[src/rtl/instr_launcher_mp_pkg.sv]
// Shared types and default sizing for the in-order launch stage.
// The lock table state is sized from these defaults, so top-level overrides must match them.
package instr_launcher_mp_pkg;

  localparam int unsigned DEF_NUM_REGS        = 64;
  localparam int unsigned DEF_NUM_OUTSTANDING = 7;
  localparam int unsigned DEF_NUM_CPL         = 2;
  localparam int unsigned REG_IDX_W           = $clog2(DEF_NUM_REGS);
  localparam int unsigned CNT_W               = $clog2(DEF_NUM_OUTSTANDING + 1);

  typedef struct packed {
    logic [7:0]           opcode;
    logic [REG_IDX_W-1:0] rd;
    logic [17:0]          imm;
  } decoded_instr_t;

  typedef struct packed {
    logic [DEF_NUM_REGS-1:0] locked;
    logic [CNT_W-1:0]        count;
    logic                    blk_pend;
  } launch_state_t;

endpackage

[src/rtl/reg_lock_table.sv]
// Destination-register scoreboard: lock vector, in-flight count and blocking flag,
// with one set port, NUM_CPL clear ports, hazard detection and a sticky error.
module reg_lock_table
  import instr_launcher_mp_pkg::*;
#(
  parameter int unsigned NUM_CPL = DEF_NUM_CPL
) (
  input  logic                         clk_i,
  input  logic                         arst_ni,
  input  logic                         flush_i,
  input  logic                         set_i,
  input  logic [REG_IDX_W-1:0]         set_rd_i,
  input  logic                         set_blocking_i,
  input  logic [REG_IDX_W-1:0]         chk_rd_i,
  input  logic [DEF_NUM_REGS-1:0]      chk_req_i,
  input  logic [NUM_CPL-1:0]           cpl_valid_i,
  input  logic [NUM_CPL*REG_IDX_W-1:0] cpl_rd_i,
  output launch_state_t                state_o,
  output logic                         hazard_o,
  output logic                         err_o
);

  launch_state_t           st_q, st_d;
  logic                    err_q, err_d;
  logic [DEF_NUM_REGS-1:0] need;
  logic [REG_IDX_W-1:0]    cpl_rd;
  int                      pop;
  int                      cnt_next;

  always_comb begin
    need           = chk_req_i;
    need[chk_rd_i] = 1'b1;
    need[0]        = 1'b0;
  end

  // Only registered locks are consulted: a completion frees its register one cycle later.
  assign hazard_o = |(need & st_q.locked);

  always_comb begin
    st_d     = st_q;
    err_d    = err_q;
    pop      = 0;
    cpl_rd   = '0;
    cnt_next = 0;
    if (set_i && (set_rd_i != '0)) st_d.locked[set_rd_i] = 1'b1;
    for (int i = 0; i < int'(NUM_CPL); i++) begin
      if (cpl_valid_i[i]) begin
        cpl_rd = cpl_rd_i[i*REG_IDX_W +: REG_IDX_W];
        pop    = pop + 1;
        if (cpl_rd != '0) begin
          if (!st_q.locked[cpl_rd]) err_d = 1'b1;
          st_d.locked[cpl_rd] = 1'b0;
        end
      end
    end
    cnt_next = int'(st_q.count) + (set_i ? 1 : 0) - pop;
    if (cnt_next < 0) begin
      cnt_next = 0;
      err_d    = 1'b1;
    end
    st_d.count = CNT_W'(cnt_next);
    if (set_i) st_d.blk_pend = set_blocking_i;
    if (cnt_next == 0) st_d.blk_pend = 1'b0;
    if (flush_i) begin
      st_d  = '0;
      err_d = err_q;
    end
  end

  always_ff @(posedge clk_i or negedge arst_ni) begin
    if (!arst_ni) begin
      st_q  <= '0;
      err_q <= 1'b0;
    end else begin
      st_q  <= st_d;
      err_q <= err_d;
    end
  end

  assign state_o = st_q;
  assign err_o   = err_q;

endmodule

[src/rtl/instr_launcher_mp.sv]
// In-order launch stage: hazard/occupancy/blocking gating in front of a registered
// valid/ready output stage, with multi-port completion handled by reg_lock_table.
module instr_launcher_mp
  import instr_launcher_mp_pkg::*;
#(
  parameter int unsigned NUM_REGS        = DEF_NUM_REGS,
  parameter int unsigned NUM_OUTSTANDING = DEF_NUM_OUTSTANDING,
  parameter int unsigned NUM_CPL         = DEF_NUM_CPL,
  parameter int unsigned PAYLOAD_W       = $bits(decoded_instr_t)
) (
  input  logic                                   clk_i,
  input  logic                                   arst_ni,
  input  logic                                   flush_i,
  input  logic [PAYLOAD_W-1:0]                   in_payload_i,
  input  logic [$clog2(NUM_REGS)-1:0]            in_rd_i,
  input  logic [NUM_REGS-1:0]                    in_reg_req_i,
  input  logic                                   in_blocking_i,
  input  logic                                   in_valid_i,
  output logic                                   in_ready_o,
  output logic [PAYLOAD_W-1:0]                   out_payload_o,
  output logic                                   out_valid_o,
  input  logic                                   out_ready_i,
  input  logic [NUM_CPL-1:0]                     cpl_valid_i,
  input  logic [NUM_CPL*$clog2(NUM_REGS)-1:0]    cpl_rd_i,
  output logic [$clog2(NUM_OUTSTANDING+1)-1:0]   outstanding_o,
  output logic                                   err_o
);

  localparam logic [CNT_W-1:0] MAX_CNT = CNT_W'(NUM_OUTSTANDING);

  launch_state_t          st;
  logic                   hazard;
  logic                   accept;
  logic                   out_valid_q, out_valid_d;
  logic [PAYLOAD_W-1:0]   out_payload_q, out_payload_d;

  reg_lock_table #(
    .NUM_CPL (NUM_CPL)
  ) u_lock (
    .clk_i          (clk_i),
    .arst_ni        (arst_ni),
    .flush_i        (flush_i),
    .set_i          (accept),
    .set_rd_i       (in_rd_i),
    .set_blocking_i (in_blocking_i),
    .chk_rd_i       (in_rd_i),
    .chk_req_i      (in_reg_req_i),
    .cpl_valid_i    (cpl_valid_i),
    .cpl_rd_i       (cpl_rd_i),
    .state_o        (st),
    .hazard_o       (hazard),
    .err_o          (err_o)
  );

  // Readiness is a function of registered state and sideband inputs only, never of in_valid_i.
  assign in_ready_o = !flush_i && (!out_valid_q || out_ready_i) && !hazard &&
                      (st.count < MAX_CNT) && !st.blk_pend &&
                      (!in_blocking_i || (st.count == '0));
  assign accept     = in_valid_i && in_ready_o;

  always_comb begin
    out_valid_d   = out_valid_q;
    out_payload_d = out_payload_q;
    if (accept) begin
      out_valid_d   = 1'b1;
      out_payload_d = in_payload_i;
    end else if (out_ready_i) begin
      out_valid_d = 1'b0;
    end
    if (flush_i) out_valid_d = 1'b0;
  end

  always_ff @(posedge clk_i or negedge arst_ni) begin
    if (!arst_ni) begin
      out_valid_q   <= 1'b0;
      out_payload_q <= '0;
    end else begin
      out_valid_q   <= out_valid_d;
      out_payload_q <= out_payload_d;
    end
  end

  assign out_valid_o   = out_valid_q;
  assign out_payload_o = out_payload_q;
  assign outstanding_o = st.count;

endmodule

[config.mk]
export PLATFORM = ihp-sg13g2
export DESIGN_NAME = instr_launcher_mp
export DESIGN_NICKNAME = d
export VERILOG_FILES = /design/src/rtl/instr_launcher_mp_pkg.sv /design/src/rtl/reg_lock_table.sv /design/src/rtl/instr_launcher_mp.sv
export SDC_FILE = /design/constraint.sdc
export NUM_CORES = 1
export LEC_CHECK = 0
export ABC_AREA = 1
export BUFFER_PORTS_ARGS = -buffer_cell sg13g2_buf_2
export CAP_MARGIN = 20
export CELL_PAD_IN_SITES_DETAIL_PLACEMENT = 2
export CELL_PAD_IN_SITES_GLOBAL_PLACEMENT = 2
export CORE_MARGIN = 17
export CORE_UTILIZATION = 37
export DETAILED_ROUTE_END_ITERATION = 16
export PLACE_DENSITY_LB_ADDON = 0.1
export SLEW_MARGIN = 10
export SYNTH_ARGS = -nofsm -noshare
export SYNTH_HDL_FRONTEND = slang
export SYNTH_SLANG_ARGS = --single-unit
[constraint.sdc]
create_clock -name clk_i -period 2.4 [get_ports clk_i]
set_input_delay 0.48 -clock clk_i [delete_from_list [all_inputs] [get_ports clk_i]]
set_output_delay 0.48 -clock clk_i [all_outputs]
set_load 0.02 [all_outputs]
### After elaboration in Yosys (flattened, before gate mapping)

Index checks and enable logic that the tools add are counted.

| storage, ports and cells | value |
|---|---|
| register bits | 102 |
| bits in latches | 0 |
| bits in writable memories | 0 |
| ROM bits | 0 |
| input port bits | 122 |
| memories | 0 |

| operators by class | value |
|---|---|
| add/subtract/negate cells | 3 |
| $mul | 0 |
| divide/modulo/power cells | 0 |
| magnitude comparators | 8 |
| equality and inequality tests | 0 |
| shift-type cells | 0 |
| mux-type cells | 32 |
| bitwise operators | 7 |
| reduce and logical (&&, ||, !) cells | 25 |

Operators with widths:

| operator | number |
|---|---|
| two-way mux 64 bit | 5 |
| bitwise AND 64 bit | 3 |
| inverter 64 bit | 2 |
| bitwise OR 64 bit | 2 |
| two-way mux 68 bit | 1 |
| two-way mux 32 bit | 2 |
| OR reduction 64 bit | 1 |
| adder 4 x 32 -> 32 bit | 1 |
| logical NOT 32 bit | 1 |
| less-than comparator 32 x 1 -> 1 bit (second input constant) | 1 |
| subtractor 32 bit | 1 |
| less-than comparator 6 x 7 -> 1 bit (second input constant) | 3 |
| two-way mux 1 bit | 19 |
| demux 1 bit (select 6 bit) | 3 |
| greater-or-equal comparator 6 x 1 -> 1 bit (second input constant) | 3 |
| nonzero test 6 bit | 3 |
| binary-select mux 1 bit (select 6 bit) | 2 |
| logical AND 1 bit | 10 |
| nonzero test 3 bit | 2 |
| logical NOT 1 bit | 5 |
| logical NOT 3 bit | 1 |
| less-than comparator 3 bit (second input constant) | 1 |
| adder 1 x 1 -> 2 bit (second input constant) | 1 |
| logical OR 1 bit | 2 |

### Logic depth before layout (Yosys ltp)

Gate-level depths: netlist of the first run.

| depth | value |
|---|---|
| depth in word-level cells | 22 |
| gate-level depth with buffers | 22 |

### Cells and area by module

Synthesis of the first run repeated with hierarchy kept, for this count alone.

| unflattened totals | value |
|---|---|
| cells, all modules | 1129 |
| area total of the unflattened synthesis | 13865.6 um2 |

By module, submodules not included:

| module | times used | cells each | area each (um2) | seq. area each (um2) |
|---|---|---|---|---|
| reg_lock_table | 1 | 968 | 11140.4 | 3380.2 |
| instr_launcher_mp | 1 | 161 | 2725.2 | 1616.6 |

### Worst setup path after synthesis of the first run

No wires, ideal clock.

| timing path | value |
|---|---|
| path type | input to register |
| start point | input in_rd_i[0] |
| end point | register u_lock.st_q, in the netlist u_lock.state_o[17] |
| arrival time | 1811 ps |
| path slack | 450 ps |
| stages on the path | 18 |
| buffers on the path | 5 |
| cells stage by stage | buf_8 > nand3_1 > buf_8 > nor2_2 > o21ai_1 > nand2_1 > nor2_1 > nand2_1 > nor2_2 > nand2_2 > nor2_2 > nand2_2 > buf_8 > a21oi_2 > buf_8 > buf_16 > nand2_2 > a221oi_1 |

RTL lines:

| item | line | RTL |
|---|---|---|
| start, declared | instr_launcher_mp.sv:15 | `input logic [$clog2(NUM_REGS)-1:0] in_rd_i,` |
| end signal, assigned | reg_lock_table.sv:75 | `st_q <= st_d;` |
| end, declared | reg_lock_table.sv:23 | `launch_state_t st_q, st_d;` |

### Final worst setup path of the first run

| timing path | value |
|---|---|
| start point | input in_rd_i[4] |
| end point | output in_ready_o |

| on the way | value |
|---|---|
| word-level cells in the longest chain between the ends | 12 |

Ends and longest elaborated chain:

| item | line | RTL |
|---|---|---|
| less-than comparator 6 x 7 -> 1 bit (not written as such) or greater-or-equal comparator 6 x 1 -> 1 bit (tied branches) | reg_lock_table.sv:32 | `need[chk_rd_i] = 1'b1;` |
| logical AND 1 bit (not written as such) | reg_lock_table.sv:32 |  |
| two-way mux 1 bit (not written as such) | reg_lock_table.sv:32 |  |
| demux 1 bit (select 6 bit) * | reg_lock_table.sv:32 |  |
| bitwise OR 64 bit (no source line) * | n/a |  |
| bitwise AND 64 bit * | reg_lock_table.sv:37 | `assign hazard_o = \|(need & st_q.locked);` |
| OR reduction 64 bit * | reg_lock_table.sv:37 |  |
| logical NOT 1 bit * | instr_launcher_mp.sv:56 | `assign in_ready_o = !flush_i && (!out_valid_q \|\| out_ready_i) && !hazard &&` |
| logical AND 1 bit * (2 in a row) | instr_launcher_mp.sv:56 |  |
| logical AND 1 bit * (2 in a row) | instr_launcher_mp.sv:57 | `(st.count < MAX_CNT) && !st.blk_pend &&` |
| end, declared | instr_launcher_mp.sv:19 | `output logic in_ready_o,` |

Every way passes the cells marked *; elsewhere a longest branch is shown, timed or not.

==> results of run 1 <==
-- cell usage in the layout (no fill, tap or decap), types with 10 or more instances in the layout --
| master | netlist | layout |
|---|---|---|
| buf_2 | 4 | 180 |
| nand4_1 | 10 | 10 |
| a21o_1 | 42 | 42 |
| dfrbpq_1 | 102 | 102 |
| nand2_1 | 147 | 138 |
| buf_1 | 21 | 122 |
| a22oi_1 | 44 | 44 |
| nor3_1 | 31 | 30 |
| inv_1 | 106 | 116 |
| a221oi_1 | 49 | 49 |
| nor2_1 | 76 | 75 |
| a21oi_2 | 14 | 14 |
| nand3_1 | 26 | 26 |
| nor3_2 | 11 | 12 |
| buf_16 | 11 | 19 |
| nand2b_2 | 37 | 37 |
| nor2_2 | 30 | 31 |
| nand2b_1 | 35 | 35 |
| o21ai_1 | 39 | 39 |
| mux2_1 | 32 | 32 |
| nand2_2 | 39 | 48 |
| and2_1 | 25 | 25 |
| buf_8 | 6 | 16 |
| a21oi_1 | 19 | 19 |
| buf_4 | 0 | 11 |
| nor4_2 | 13 | 13 |
-- worst paths after layout --
kind                              startpoint                 end  slack (ps)
setup / recovery                  in_rd_i[4]          in_ready_o          70
hold / removal                  u_lock.err_o        u_lock.err_o         290
max in group asynchronous            arst_ni    out_payload_o[7]        1300
setup reg to reg           u_lock.state_o[2]  u_lock.state_o[32]         580
min in group asynchronous            arst_ni  u_lock.state_o[51]         440
hold reg to reg                 u_lock.err_o        u_lock.err_o         290
-- layout make-up --
class | instances | area share
multi-input combinational | 730 | 0.445
sequential | 102 | 0.287
timing repair buffer | 331 | 0.182
clock buffer | 17 | 0.0430
inverter | 114 | 0.0404
clock inverter | 10 | 0.00312
-- routing by layer --
metal / vias to the layer above / global-route usage / part of all wire
Metal1: 4078 / - / -
Metal2: 4031 / 0.309 / 0.49
Metal3: 285 / 0.220 / 0.46
Metal4: 10 / 0.00504 / 0.051
Metal5: - / 0 / 0.0013
-- cell families (layout without fill, tap and decap cells) --
kind of cell           count (synthesis)  count (layout)
XOR/XNOR                               4               4
buffers and inverters                156             472
flip-flops                           102             102
AND/OR/NAND/NOR                      487             487
AO/OA/AOI/OAI                        207             207
multiplexers                          32              32
-- power groups by stage --
stage / combinational, mW / sequential, mW / clock (mW)
2_1_floorplan: 0.554 / 2.94 / 0
3_3_place_gp: 1.22 / 2.80 / 0
3_5_place_dp: 1.24 / 2.81 / 0
4_1_cts: 1.25 / 2.79 / 1.59
5_1_grt: 1.34 / 2.81 / 1.67
6_report: 1.25 / 2.79 / 1.58
-- flip-flops by register name, summed over array words and instances (netlist names) --
register	cells
u_lock.state_o	68
u_lock.err_o	1
out_valid_o	1
out_payload_o	32
-- what timing repair did --
item | CTS | global route
pin swaps | 1 | 12
setup buffers | 3 | 14
endpoints found under the setup margin | 1 | 1
resized for setup | 0 | 15
==> results.toml, run 1 <==
[sta]
fmax_ghz = 0.430
slew_violations = 0
tightest_slew_ps = 586
clock_skew_ps = 11.6
tns_ps = 0
period_share = 0.969
setup_viol = 0
drv_fanout = 1
slew_headroom = 0.766
fin_ws_ps = 74.1
min_period_ps = 2330
hold_violations = 0
hold-worst-slack_ps = 290

[logic_synthesis]
ys_warn_count = 1
yosys-top-cells-count = "147 x nand2_1, 106 x inv_1, 102 x dfrbpq_1, 76 x nor2_1, 49 x a221oi_1"
synth_top_cell_area_share = 0.351
synth_flop_cell = "dfrbpq_1"
synth.largest_area_cell = "dfrbpq_1"
synth-simple-area-share = 0.324
synth-compound-area-share = 0.172
yosysSeqAreaShare = 0.351
ys_types = 34
netlist_top_cells_area = "dfrbpq_1 35%, nand2_1 7.5%, a221oi_1 5.0%"
synth_comb_area_leader = "simple AND/OR/NAND/NOR gates"
avgSynthCellArea_um2 = 14.4
synth_most_common_cell = "nand2_1"
syn_nets = 1110
ys_ff_latch = 102
synth_area_um2 = 14200
synthCells = 988
synthXorXnorAreaFrac = 0.00408
synthMuxAreaShare = 0.0408

[detailed_routing]
ant_nets = 0
drt_first_pass_iters = 5
drt-total-wl_um = 53300
wire_per_inst_um = 40.9
first_iter_violations = 693
wl_metal3_um = 24600
dr_wl_metal4_um = 2710
wirelength_metal2_um = 26000
via_count = 8404
drc = 0
routed_via_density = 6.44

[global_route]
antenna_found_initial = 0
track_usage = 0.131
grt_pass1_vias = 9003
overflow = 0
grt_pass1_wl_um = 74200
grt_max_degree = 17

[floorplan]
ios = 160
core_um2 = 37800
die_x_um = 230
rows = 51
n_tap_cell = 0
die_area_um2 = 53000
dieHeight_um = 230
start_util = 0.377

[outcome]
status = "finished, violations left"
violations = "fanout limit"

[cells_and_area]
fillers = 2568
design_area_um2 = 17400
fin_nets = 1418
multi_input_area_um2 = 7750
seq_area_um2 = 5000
drive_gt1_frac = 0.299
antenna_cells = 0
post-route-util = 0.461
syn_to_final_growth_pct = 22.4
fin_cells = 1304

[hold_path]
hold_path_depth = 1
hp-class = "register to register"

[critical_path]
cp.depth = 13
cp_top_family = "simple AND/OR/NAND/NOR gates"
crit_arrival_ps = 1850
crit_slowest_cell = "o21ai_1"
crit_buf_inv = 4
worstPathRequired_ps = 1920
crit_top_cell = "nor2_2"
reg2reg_depth = 15
cp_slowest_stage_delay_ps = 210
crit_path_max_fanout = 6
endpoint_kind = "primary output"
cp-start-kind = "input port"
crit_type = "input port to primary output"
crit_chain = "buf_2 -> buf_8 -> nand3_1 -> nor2_2 -> o21ai_1 -> nand2_1 -> nor2_1 -> nand2_1 -> nor2_2 -> nand2_2 -> nor2_2 -> buf_1 -> buf_2"

[clock_network]
htree_levels = 4
cts_root_buffer = "buf_8"
cts_sinks = 102
postCtsHoldBufs = 0
clk_pin_slew_ps = 30
clk_path_buf_depth = 2
cts_tree = "done"
clk_latency_ps = 310
cts_made_buffers = 17

[place]
place.gp.congestion = 0.548
dp.cells = 1261
hpwlAfterDp_um = 43500
pre_cts_ws_ps = -107
portBuffers = 158
placed_area_um2 = 16400

[power]
combPwrFrac = 0.223
power.density_nw_per_um2 = 323
power_frac_clock = 0.281
total_power_mw = 5.62
seqPwrFrac = 0.496
power_switching_mw = 1.37
internal-power_mw = 4.26
ir_worst_vdd_uv = 10700
p_leak_nw = 1340
swShare = 0.243

[job]
maxCapViolCount = 0
Note: power is estimated with default switching activity, not from simulation.
==> run 2: changes to the inputs <==
--- a/config.mk
+++ b/config.mk
@@ -11,10 +11,11 @@
 export CELL_PAD_IN_SITES_DETAIL_PLACEMENT = 2
 export CELL_PAD_IN_SITES_GLOBAL_PLACEMENT = 2
 export CORE_MARGIN = 17
-export CORE_UTILIZATION = 37
+export CORE_UTILIZATION = 34
 export DETAILED_ROUTE_END_ITERATION = 16
 export PLACE_DENSITY_LB_ADDON = 0.1
 export SLEW_MARGIN = 10
 export SYNTH_ARGS = -nofsm -noshare
 export SYNTH_HDL_FRONTEND = slang
+export SYNTH_HIERARCHICAL = 1
 export SYNTH_SLANG_ARGS = --single-unit
==> results.toml, run 2 <==
[hold_path]
worstHoldStart = "out_payload_o[22]"
hold_end = "out_payload_o[22]"
hold_path_depth = 2
hp-class = "register to register"

[place]
portBuffers = 158
hpwlAfterDp_um = 50200
dp.cells = 1432
place.gp.congestion = 0.539
pre_cts_ws_ps = -740
placed_area_um2 = 16300

[floorplan]
start_util = 0.350
n_tap_cell = 0
rows = 52
die_area_um2 = 55700
die_x_um = 236
dieHeight_um = 236
core_um2 = 39600
ios = 160

[global_route]
grt_max_degree = 17
overflow = 0
track_usage = 0.143
grt_pass1_vias = 10094
grt_pass1_wl_um = 86200
antenna_found_initial = 0

[clock_network]
cts_root_buffer = "buf_8"
cts_sinks = 102
cts_made_buffers = 17
htree_levels = 4
cts_tree = "done"
clk_path_buf_depth = 2
clk_latency_ps = 310
clk_pin_slew_ps = 30

[sta]
fmax_ghz = 0.394
slew_violations = 0
clock_skew_ps = 8.88
min_period_ps = 2540
setup_viol = 7
tightest_slew_ps = 530
rsz0062_at_grt = "true"
period_share = 1.06
drv_fanout = 1
fin_ws_ps = -138
tns_ps = -577
slew_headroom = 0.789
hold_violations = 0

[logic_synthesis]
synth_area_um2 = 13900
ys_types = 29
synth-simple-area-share = 0.405
ys_warn_count = 4
netlist_top_cells_area = "dfrbpq_1 36%, nand2_1 14%, a21oi_1 8.0%"
synth_most_common_cell = "nand2_1"
ys_ff_latch = 102
synthMuxAreaShare = 0
avgSynthCellArea_um2 = 12.3
synthCells = 1129
yosysSeqAreaShare = 0.360
synthXorXnorAreaFrac = 0.00628
synth.largest_area_cell = "dfrbpq_1"
synth_top_cell_area_share = 0.360
syn_nets = 1251
synth_comb_area_leader = "simple AND/OR/NAND/NOR gates"
synth-compound-area-share = 0.148
yosys-top-cells-count = "271 x nand2_1, 132 x nor2_1, 123 x a21oi_1, 102 x dfrbpq_1, 91 x nor3_1"
synth_flop_cell = "dfrbpq_1"

[critical_path]
crit_top_cell = "buf_1"
cp_slowest_stage_delay_ps = 220
crit_arrival_ps = 2710
worstPathRequired_ps = 2580
cp-start-kind = "input port"
r2r_slack_ps = 30
endpoint_kind = "register"
crit_path_max_fanout = 7
crit_type = "input port to register"
cp_top_family = "simple AND/OR/NAND/NOR gates"
crit_buf_inv = 10
reg2reg_depth = 21
r2r_start = "u_lock/state_o[54]"
crit_start = "in_rd_i[5]"
rr_endpoint = "u_lock/state_o[3]"
crit_slowest_cell = "nor4_2"

[cells_and_area]
largest_reg_flops = 68
fillers = 2780
fin_nets = 1594
final_cell_mix = "267 x nand2_1, 183 x buf_1, 168 x buf_2"
fin_cells = 1480
drive_gt1_frac = 0.211
syn_to_final_growth_pct = 28.5
layout_commonest_cell = "nand2_1"
antenna_cells = 0
design_area_um2 = 17800

[detailed_routing]
routed_via_density = 6.50
drt_first_pass_iters = 5
wire_per_inst_um = 41.3
drc = 0
first_iter_violations = 754
via_count = 9627
drt-total-wl_um = 61100
ant_nets = 0

[power]
p_leak_nw = 1420
ir_worst_vdd_uv = 15400
total_power_mw = 5.52
power.density_nw_per_um2 = 310

[outcome]
violations = "fanout limit, setup timing"
status = "finished, violations left"

[job]
maxCapViolCount = 0
[run 2: cell types whose count changed in the layout (fill, tap and decap cells not counted), moves of 44 or more]
| cell | change |
|---|---|
| a21oi_1 | +100 |
| a22oi_1 | -44 |
| buf_1 | +61 |
| nand2_1 | +129 |
| nor2_1 | +51 |
| nor3_1 | +46 |
| o21ai_1 | +45 |
[run 2: layout make-up]
cell class	instances	area [µm²]	area share
clock buffer	17	749	0.0421
clock inverter	10	54.4	0.00306
inverter	88	597	0.0335
multi-input combinational	888	7990	0.449
sequential	102	5000	0.280
timing repair buffer	375	3430	0.192
[run 2: through the flow]
| stage | hold slack [ps] | utilization |
|---|---|---|
| finish | 285 | 0.450 |
| floorplan | 264 | - |
| global route | 300 | 0.450 |
| detailed placement | 280 | 0.413 |
| global placement | 275 | 0.413 |
| CTS | 289 | 0.445 |
[run 2: cells by family (layout without fill, tap and decap cells)]
| kind of cell | after synthesis | count (layout) |
|---|---|---|
| xor gates and xnor gates | 6 | 6 |
| AOI/OAI and AO/OA | 219 | 219 |
| buffers and inverters | 139 | 490 |
| DFF | 102 | 102 |
| and+or+nand+nor | 663 | 663 |
[run 2: what timing repair did]
item	4_1_cts	5_1_grt
setup buffers	18	5
endpoints found under the hold margin	0	0
gates resized for setup	42	30
setup endpoints to repair	101	101
hold buffers	0	0
pin swaps	26	13
[run 2: worst register-to-register path, stage delays in order (launching register included)]
cell and delay [ps]:
dfrbpq_1 190, inv_1 110, nor2_1 120, nor4_2 220, nand4_1 170, nor2_2 100, nand2_2 120, inv_2 40
nand3_1 80, nor2b_2 70, nand3_1 150, inv_4 60, nand2_2 60, buf_1 70, buf_1 60, buf_1 60
buf_1 60, nor2_1 90, nand2_1 90, a21o_1 150, buf_2 80, nor3_2 80
[run 2: how the worst max path moves through the flow]
stage	slack, ps	cells after the start	to
after floorplan	-190	27	u_lock/state_o[0]
after global placement	-650	22	u_lock/state_o[0]
after detailed placement	-740	23	u_lock/state_o[0]
after CTS	-110	26	u_lock/state_o[0]
after global routing	-290	24	u_lock/state_o[0]
final	-140	25	u_lock/state_o[3]
[run 2: metal layers]
metal | GRT usage | routed length, µm | share of wire
Metal5 | 0 | 69 | 0.0011
Metal4 | 0.00171 | 2230 | 0.037
Metal3 | 0.250 | 29900 | 0.49
Metal2 | 0.328 | 28900 | 0.47
[run 2: power by group]
group | total (mW) | internal [mW] | switching, mW
sequential | 2.75 | 2.66 | 0.0920
combinational | 1.18 | 0.442 | 0.741
clock | 1.58 | 1.01 | 0.572
==> run 3: changes to the inputs <==
--- a/config.mk
+++ b/config.mk
@@ -10,10 +10,13 @@
 export CAP_MARGIN = 20
 export CELL_PAD_IN_SITES_DETAIL_PLACEMENT = 2
 export CELL_PAD_IN_SITES_GLOBAL_PLACEMENT = 2
+export CORE_ASPECT_RATIO = 0.5
 export CORE_MARGIN = 17
 export CORE_UTILIZATION = 34
 export DETAILED_ROUTE_END_ITERATION = 16
+export HOLD_SLACK_MARGIN = 0.02
 export PLACE_DENSITY_LB_ADDON = 0.1
+export SETUP_SLACK_MARGIN = 0.05
 export SLEW_MARGIN = 10
 export SYNTH_ARGS = -nofsm -noshare
 export SYNTH_HDL_FRONTEND = slang
==> results.toml, run 3 (synthesized netlist as in run 2, its figures left out) <==
[sta]
tightest_slew_ps = 657
fin_ws_ps = -212
slew_headroom = 0.738
hold_violations = 0
period_share = 1.09
min_period_ps = 2610
tns_ps = -7120
drv_fanout = 1
setup_viol = 49
clock_skew_ps = 6.86
rsz0062_at_grt = "true"
slew_violations = 0
fmax_ghz = 0.383

[critical_path]
crit_type = "input port to register"
rr_endpoint = "u_lock/state_o[25]"
r2r_start = "u_lock/state_o[39]"
r2r_slack_ps = 10
crit_path_max_fanout = 6
endpoint_kind = "register"
crit_arrival_ps = 2690
worstPathRequired_ps = 2470
reg2reg_depth = 20
cp-start-kind = "input port"

[place]
portBuffers = 158
place.gp.congestion = 0.558
placed_area_um2 = 16200
hpwlAfterDp_um = 49500

[clock_network]
cts_root_buffer = "buf_16"
cts_sinks = 102
cts_made_buffers = 17
clk_latency_ps = 220
postCtsHoldBufs = 0
cts_tree = "done"
clk_path_buf_depth = 2
htree_levels = 4
clk_pin_slew_ps = 30

[floorplan]
n_tap_cell = 0
rows = 37
core_um2 = 39900
start_util = 0.348
die_area_um2 = 56500
dieHeight_um = 177
ios = 160
die_x_um = 320

[power]
ir_worst_vdd_uv = 6400
power_switching_mw = 1.43
p_leak_nw = 1390
internal-power_mw = 4.20
seqPwrFrac = 0.491
combPwrFrac = 0.225
swShare = 0.254
power_frac_clock = 0.284
power.density_nw_per_um2 = 301

[cells_and_area]
multi_input_area_um2 = 8580
layout_commonest_cell = "nand2_1"
largest_reg_flops = 68
design_area_um2 = 18700
fin_nets = 1583
seq_area_um2 = 5000
drive_gt1_frac = 0.297
final_cell_mix = "257 x nand2_1, 170 x buf_2, 155 x buf_1"
post-route-util = 0.469
fillers = 2756
syn_to_final_growth_pct = 34.8
antenna_cells = 0

[hold_path]
hold_end = "u_lock/state_o[19]"
worstHoldStart = "u_lock/state_o[19]"
hp-class = "register to register"
hold_path_depth = 2

[outcome]
status = "finished, violations left"
violations = "fanout limit, setup timing"

[detailed_routing]
drc = 0
via_count = 9302
ant_nets = 0
drt-total-wl_um = 60400
drt_first_pass_iters = 5
routed_via_density = 6.33
wire_per_inst_um = 41.1
first_iter_violations = 530

[global_route]
track_usage = 0.139
overflow = 0
grt_pass1_vias = 10002
antenna_found_initial = 0
grt_pass1_wl_um = 85300
grt_max_degree = 17

[job]
maxCapViolCount = 0
-- run 3: repair_timing --
| item | in CTS | in global routing |
|---|---|---|
| pin swaps | 55 | 54 |
| gates resized for setup | 141 | 67 |
| setup buffers | 28 | 7 |
| endpoints found under the setup margin | 102 | 102 |
-- run 3: routing by layer --
metal	share of wire	routed length, µm	vias up	GRT usage
Metal1	-	-	4534	-
Metal2	0.47	28300	4539	0.306
Metal3	0.51	30600	222	0.252
Metal4	0.021	1300	7	0
Metal5	0.0029	176	-	0.00109
-- run 3: worst max-delay path by stage --
| stage | startpoint | to | slack (ps) | cells after the start |
|---|---|---|---|---|
| after floorplan | in_rd_i[0] | u_lock/state_o[0] | -190 | 27 |
| after detailed placement | in_rd_i[0] | u_lock/state_o[67] | -810 | 22 |
| final | in_rd_i[1] | u_lock/state_o[25] | -210 | 24 |
| after CTS | in_rd_i[0] | u_lock/state_o[0] | -220 | 25 |
| after global routing | in_rd_i[1] | u_lock/state_o[0] | -420 | 27 |
| after global placement | in_rd_i[0] | u_lock/state_o[43] | -720 | 22 |
-- run 3: metrics by stage --
step / instances / worst slack (ps) / power [mW] / hold WS [ps]
after floorplan: 1129 / -194 / 3.36 / 264
after global placement: 1411 / -716 / 3.85 / 276
after detailed placement: 1411 / -814 / 3.90 / 277
after CTS: 1466 / -215 / 5.59 / 286
after global routing: 1469 / -418 / 5.82 / 300
final: 1469 / -212 / 5.62 / 284
-- run 3: cell type report --
type	count	share of cell area
clock buffer	17	0.0413
clock inverter	10	0.00291
inverter	88	0.0342
multi-input combinational	888	0.459
sequential	102	0.267
timing repair buffer	364	0.195
-- run 3: critical path, stage by stage --
cell	delay, ps
buf_16	70
inv_8	30
nor3_2	50
buf_4	80
a21oi_2	60
nor2_1	50
nor4_2	220
nand4_1	230
nor2_1	120
nand2_2	80
buf_8	90
inv_4	20
nand3_1	70
nor2b_2	70
nand3_1	150
inv_4	70
buf_2	80
inv_2	30
a21oi_2	70
buf_8	100
buf_1	70
and2_2	160
nand2_1	80
a221oi_1	150
-- run 3: power by group through the flow --
stage               registers [mW]  clock network, mW  logic, mW
floorplan                     2.90                  0      0.457
global route                  2.78               1.66       1.37
detailed placement            2.78                  0       1.12
global placement              2.77                  0       1.07
CTS                           2.76               1.60       1.22
finish                        2.76               1.60       1.27
